$ cat src/rtl/hilo_muldiv_unit.sv
// rtl/hilo_muldiv_unit.sv - multi-cycle multiply/divide engine owning HI/LO
module hilo_muldiv_unit #(
    parameter int MUL_STAGES = 2
) (
    input  logic        clk,
    input  logic        rst_n,
    input  logic        start,
    input  logic [2:0]  op,
    input  logic [31:0] a,
    input  logic [31:0] b,
    output logic        busy,
    output logic        done,
    output logic        div_zero,
    output logic [31:0] hi,
    output logic [31:0] lo
);

    localparam logic [2:0] OP_MULT  = 3'b000;
    localparam logic [2:0] OP_MULTU = 3'b001;
    localparam logic [2:0] OP_DIV   = 3'b010;
    localparam logic [2:0] OP_DIVU  = 3'b011;
    localparam logic [2:0] OP_MTHI  = 3'b100;
    localparam logic [2:0] OP_MTLO  = 3'b101;

    typedef enum logic [1:0] {
        IDLE = 2'd0,
        MUL  = 2'd1,
        DIV  = 2'd2,
        FIX  = 2'd3
    } state_t;

    state_t      state;
    logic [5:0]  cnt;
    logic [31:0] mul_a;
    logic [31:0] mul_b;
    logic        mul_signed;
    logic [31:0] rem;
    logic [31:0] quo;
    logic [31:0] dvs;
    logic        sign_q;
    logic        sign_r;
    logic        dz_pend;

    logic        is_div;
    logic [31:0] mag_a;
    logic [31:0] mag_b;
    logic [63:0] ext_a;
    logic [63:0] ext_b;
    logic [63:0] product;
    logic [32:0] shifted;
    logic [32:0] trial;
    logic [31:0] rem_next;
    logic [31:0] quo_next;

    // Operand magnitudes at issue; an unsigned 32-bit result holds |-2^31| exactly
    always_comb begin
        is_div = (op == OP_DIV);
        mag_a  = (is_div && a[31]) ? (32'd0 - a) : a;
        mag_b  = (is_div && b[31]) ? (32'd0 - b) : b;
    end

    // Full 64-bit product of the latched operands, sign- or zero-extended
    always_comb begin
        ext_a   = mul_signed ? {{32{mul_a[31]}}, mul_a} : {32'd0, mul_a};
        ext_b   = mul_signed ? {{32{mul_b[31]}}, mul_b} : {32'd0, mul_b};
        product = ext_a * ext_b;
    end

    // One restoring step: 33-bit trial subtract, borrow in bit 32 means restore
    always_comb begin
        shifted = {rem, quo[31]};
        trial   = shifted - {1'b0, dvs};
        if (!trial[32]) begin
            rem_next = trial[31:0];
            quo_next = {quo[30:0], 1'b1};
        end else begin
            rem_next = shifted[31:0];
            quo_next = {quo[30:0], 1'b0};
        end
    end

    // Control FSM, datapath registers and the architectural HI/LO
    always_ff @(posedge clk or negedge rst_n) begin
        if (!rst_n) begin
            state      <= IDLE;
            cnt        <= 6'd0;
            mul_a      <= 32'd0;
            mul_b      <= 32'd0;
            mul_signed <= 1'b0;
            rem        <= 32'd0;
            quo        <= 32'd0;
            dvs        <= 32'd0;
            sign_q     <= 1'b0;
            sign_r     <= 1'b0;
            dz_pend    <= 1'b0;
            busy       <= 1'b0;
            done       <= 1'b0;
            div_zero   <= 1'b0;
            hi         <= 32'd0;
            lo         <= 32'd0;
        end else begin
            done <= 1'b0;
            case (state)
                IDLE: begin
                    if (start) begin
                        case (op)
                            OP_MULT, OP_MULTU: begin
                                mul_a      <= a;
                                mul_b      <= b;
                                mul_signed <= (op == OP_MULT);
                                cnt        <= 6'd0;
                                busy       <= 1'b1;
                                div_zero   <= 1'b0;
                                state      <= MUL;
                            end
                            OP_DIV, OP_DIVU: begin
                                cnt      <= 6'd0;
                                busy     <= 1'b1;
                                div_zero <= 1'b0;
                                if (b == 32'd0) begin
                                    // FIX then writes lo=all-ones, hi=dividend unchanged
                                    quo     <= 32'hFFFF_FFFF;
                                    rem     <= a;
                                    sign_q  <= 1'b0;
                                    sign_r  <= 1'b0;
                                    dz_pend <= 1'b1;
                                    state   <= FIX;
                                end else begin
                                    quo     <= mag_a;
                                    rem     <= 32'd0;
                                    dvs     <= mag_b;
                                    sign_q  <= is_div & (a[31] ^ b[31]);
                                    sign_r  <= is_div & a[31];
                                    dz_pend <= 1'b0;
                                    state   <= DIV;
                                end
                            end
                            OP_MTHI: begin
                                hi       <= a;
                                div_zero <= 1'b0;
                            end
                            OP_MTLO: begin
                                lo       <= a;
                                div_zero <= 1'b0;
                            end
                            default: ;
                        endcase
                    end
                end
                MUL: begin
                    if (cnt == 6'(MUL_STAGES - 1)) begin
                        {hi, lo} <= product;
                        busy     <= 1'b0;
                        done     <= 1'b1;
                        state    <= IDLE;
                    end else begin
                        cnt <= cnt + 6'd1;
                    end
                end
                DIV: begin
                    rem <= rem_next;
                    quo <= quo_next;
                    cnt <= cnt + 6'd1;
                    if (cnt == 6'd31) begin
                        state <= FIX;
                    end
                end
                FIX: begin
                    lo       <= sign_q ? (32'd0 - quo) : quo;
                    hi       <= sign_r ? (32'd0 - rem) : rem;
                    div_zero <= dz_pend;
                    busy     <= 1'b0;
                    done     <= 1'b1;
                    state    <= IDLE;
                end
                default: state <= IDLE;
            endcase
        end
    end

endmodule

$ cat config.mk
export PLATFORM = asap7
export DESIGN_NAME = hilo_muldiv_unit
export DESIGN_NICKNAME = d
export VERILOG_FILES = /design/src/rtl/hilo_muldiv_unit.sv
export SDC_FILE = /design/constraint.sdc
export NUM_CORES = 2
export LEC_CHECK = 0
export BUFFER_PORTS_ARGS = -buffer_cell BUFx3_ASAP7_75t_R
export CAP_MARGIN = 10
export CORE_MARGIN = 0.75
export CORE_UTILIZATION = 32
export CORNER = TC
export DETAILED_ROUTE_END_ITERATION = 10
export PLACE_DENSITY = 0.61
export SYNTH_ARGS = -nofsm -noshare
export SYNTH_HDL_FRONTEND = slang
export SYNTH_SLANG_ARGS = --single-unit
$ cat constraint.sdc
# times in ps, capacitances in fF
create_clock -name clk -period 3000 [get_ports clk]
set_clock_uncertainty 20 [all_clocks]
set_input_delay 150 -clock clk [delete_from_list [all_inputs] [get_ports clk]]
set_output_delay 150 -clock clk [all_outputs]
set_load 1 [all_outputs]
==> run metrics <==
Crit path arrival time 1761 ps; Clk pin slew, worst setup/hold paths 16 ps; share of layout cells above drive strength 1 24.06%; GRT Overall Usage 10.26%; register area share after synthesis 10.06%; FF+latch area 90.60 um2; clk sinks 239; multi-input logic area 677.0 um2; worst reg2reg path startpoint mul_b[31]$_DFFE_PN0P_; Max Root-Sink Buffers 3; Congestion Overflow GR 0; Routed WL 25,570 um; insertion delay to the later sink of the worst-skew pair 78 ps; highest metal used M7; antenna viol nets, final 0; synthesized flop and latch total 239; hpwl dp 20,280 um; M4 wire length 3730 um; hold crit path type flip-flop to flip-flop; final worst-path cycle share 56.96%; CTS tree built; Initial Util 32.10%; drt via density 7.472; Final min period 1709 ps; YS warnings 1; io pins 137; final slew viol count 0; Syn Inst Count 8,069; WHS Endpoint busy$_DFFE_PN0P_; TritonCTS Buffers 17; routed via count 65,369; Cell variety after synth 42; synthesis-to-finish area growth 3.305%; M2 wire length 8402 um; number of global-route vias before repair 60,601; Synth Flop Type DFFASRHQNx1; router iterations before antenna repair 6; synthesized cell area 900.8 um2; worst-margin pin slew 296.3 ps; final hold vios 0; die area 2976 um2; CTS root buf BUFx16f; PortBufs 136; post-cts resize count 0; setup tns final 0 ps; Core Area 2806 um2; Worst Hold Launch busy$_DFFE_PN0P_; Critical R2R Capture hi[31]$_DFFE_PN0P_; required time of the critical path 3052 ps; Max Clk Rate 0.5852 GHz; Post-CTS Setup Bufs 0; global-route wire length before repair 37,420 um; Starting DRT DRC Count 1,529; Post-Syn Area per Cell 0.1116 um2; DRC viols 0; worst-path cell with the longest stage delay DFFASRHQNx1; largest net degree at the start of global routing 153; slew margin rel. 7.418%; final net count 9,459; GP Congestion 0.6654; critical path's most frequent cell XNOR2x2; routed wl M3 12,840 um; status finished, final reports clean; cts-stage hold buffer count 0; Horiz. Die Dim 54.56 um; Worst setup EP type flip-flop; register-to-register setup slack 1291 ps; hold path depth 1; CP startpoint kind flip-flop; worst-path fanout max 64; Worst Setup SP mul_b[31]$_DFFE_PN0P_; htree depth 1; Die Ht 54.56 um; max incr delay on CP 102 ps; ys async rst share 100.0%; antenna cells 0; WL/cell 2.923 um; fill count 13,070; max-cap viol count 0; Rows 196; RSZ-0062 raised after global routing no; Final setup violation count 0; R2R depth 35; critical path type flip-flop to flip-flop
## through the flow
stage	worst slack (ps)	hold WS [ps]	area, um2	std cells	utilization (%)
after floorplan	1534	34.92	911.2	8307	-
after global placement	1383	38.42	920.2	8715	32.79
after detailed placement	1374	39.01	920.6	8717	32.80
after CTS	1368	38.74	929.7	8746	33.13
after global routing	1275	39.61	930.6	8748	33.16
final	1291	38.14	930.6	8748	33.16
## worst max-delay path: cells and delay by family, from the launching register on
| kind | cells | cell delay, ps |
|---|---|---|
| XOR/XNOR | 14 | 504 |
| adder cells (fa/ha/maj) | 8 | 443 |
| buffers and inverters | 7 | 250 |
| AND/OR/NAND/NOR | 3 | 161 |
| AO/OA/AOI/OAI | 3 | 141 |
| flip-flops | 1 | 102 |
## cell families after synthesis
| group | count (synthesis) | synth area share (%) |
|---|---|---|
| AOI/OAI and AO/OA | 823 | 10.16 |
| xor gates and xnor gates | 815 | 14.51 |
| adders and majority gates | 1435 | 30.95 |
| buffers and inverters | 2761 | 14.79 |
| DFF | 239 | 10.06 |
| other | 1 | 0.004856 |
| and+or+nand+nor | 1995 | 19.53 |
## synth_stat cells (9+ instances only)
| library cell | instances | area [um2] |
|---|---|---|
| INVx1 | 2338 | 102.3 |
| FAx1 | 1241 | 253.3 |
| NOR2x1 | 1153 | 100.9 |
| XNOR2x2 | 574 | 92.06 |
| BUFx2 | 417 | 30.40 |
| OA21x2 | 242 | 24.70 |
| XOR2x2 | 241 | 38.65 |
| DFFASRHQNx1 | 239 | 90.60 |
| AO21x1 | 234 | 20.47 |
| OR2x2 | 213 | 18.63 |
| MAJx2 | 194 | 25.46 |
| AND2x2 | 163 | 14.26 |
| OR3x1 | 147 | 12.86 |
| NAND2x1 | 143 | 12.51 |
| AND3x1 | 116 | 10.15 |
| OAI21x1 | 105 | 12.25 |
| AO221x1 | 87 | 12.68 |
| AOI21x1 | 49 | 5.715 |
| AO22x1 | 23 | 3.018 |
| OA211x2 | 23 | 2.683 |
| OR4x1 | 22 | 2.245 |
| AND4x1 | 19 | 1.939 |
| AO222x2 | 17 | 2.974 |
| AO32x1 | 11 | 1.283 |
| AOI22x1 | 9 | 1.312 |
## flip-flops by register name, indices dropped and copies added (netlist names)
register    cells
dvs            32
hi             32
lo             32
mul_a          32
mul_b          32
quo            32
rem            32
cnt             6
state           2
busy            1
div_zero        1
done            1
dz_pend         1
mul_signed      1
sign_q          1
sign_r          1
## layout by cell type, fill, tap and decap left out, drive strengths merged, types with 147 or more instances in the layout
cell / n
AND2: 163
AO21: 234
BUF: 264
DFFASRHQN: 239
FA: 1241
INV: 2345
MAJ: 194
NOR2: 1155
OA21: 242
OR2: 213
OR3: 147
TIEHI: 239
XNOR2: 574
XOR2: 241
## per-layer routing
layer  global-route usage [%]  up-vias
M7                          0        -
M4                      3.145      398
M2                      23.93    38945
M3                      21.39     5360
M1                          -    20654
M6                          0        2
M5                      1.374       10
## area by class of cell
type	count	area share [%]
Tie cell	239	1.123
Timing Repair Buffer	244	2.563
Sequential cell	239	9.736
Multi-Input combinational cell	5068	72.75
Inverter	2339	11.00
Clock inverter	9	0.1629
Tap cell	590	1.849
Clock buffer	20	0.8210
## worst max path at each step
stage | endpoint | depth (start not counted) | slack [ps]
after global placement | hi[31]$_DFFE_PN0P_ | 35 | 1383
final | hi[31]$_DFFE_PN0P_ | 35 | 1291
after floorplan | hi[31]$_DFFE_PN0P_ | 38 | 1534
after global routing | hi[31]$_DFFE_PN0P_ | 35 | 1275
after CTS | hi[31]$_DFFE_PN0P_ | 35 | 1368
after detailed placement | hi[31]$_DFFE_PN0P_ | 35 | 1374
Power is left out: the tool's default activity adds up to more than one toggle a clock period on the data nets, which glitch-free logic cannot reach.
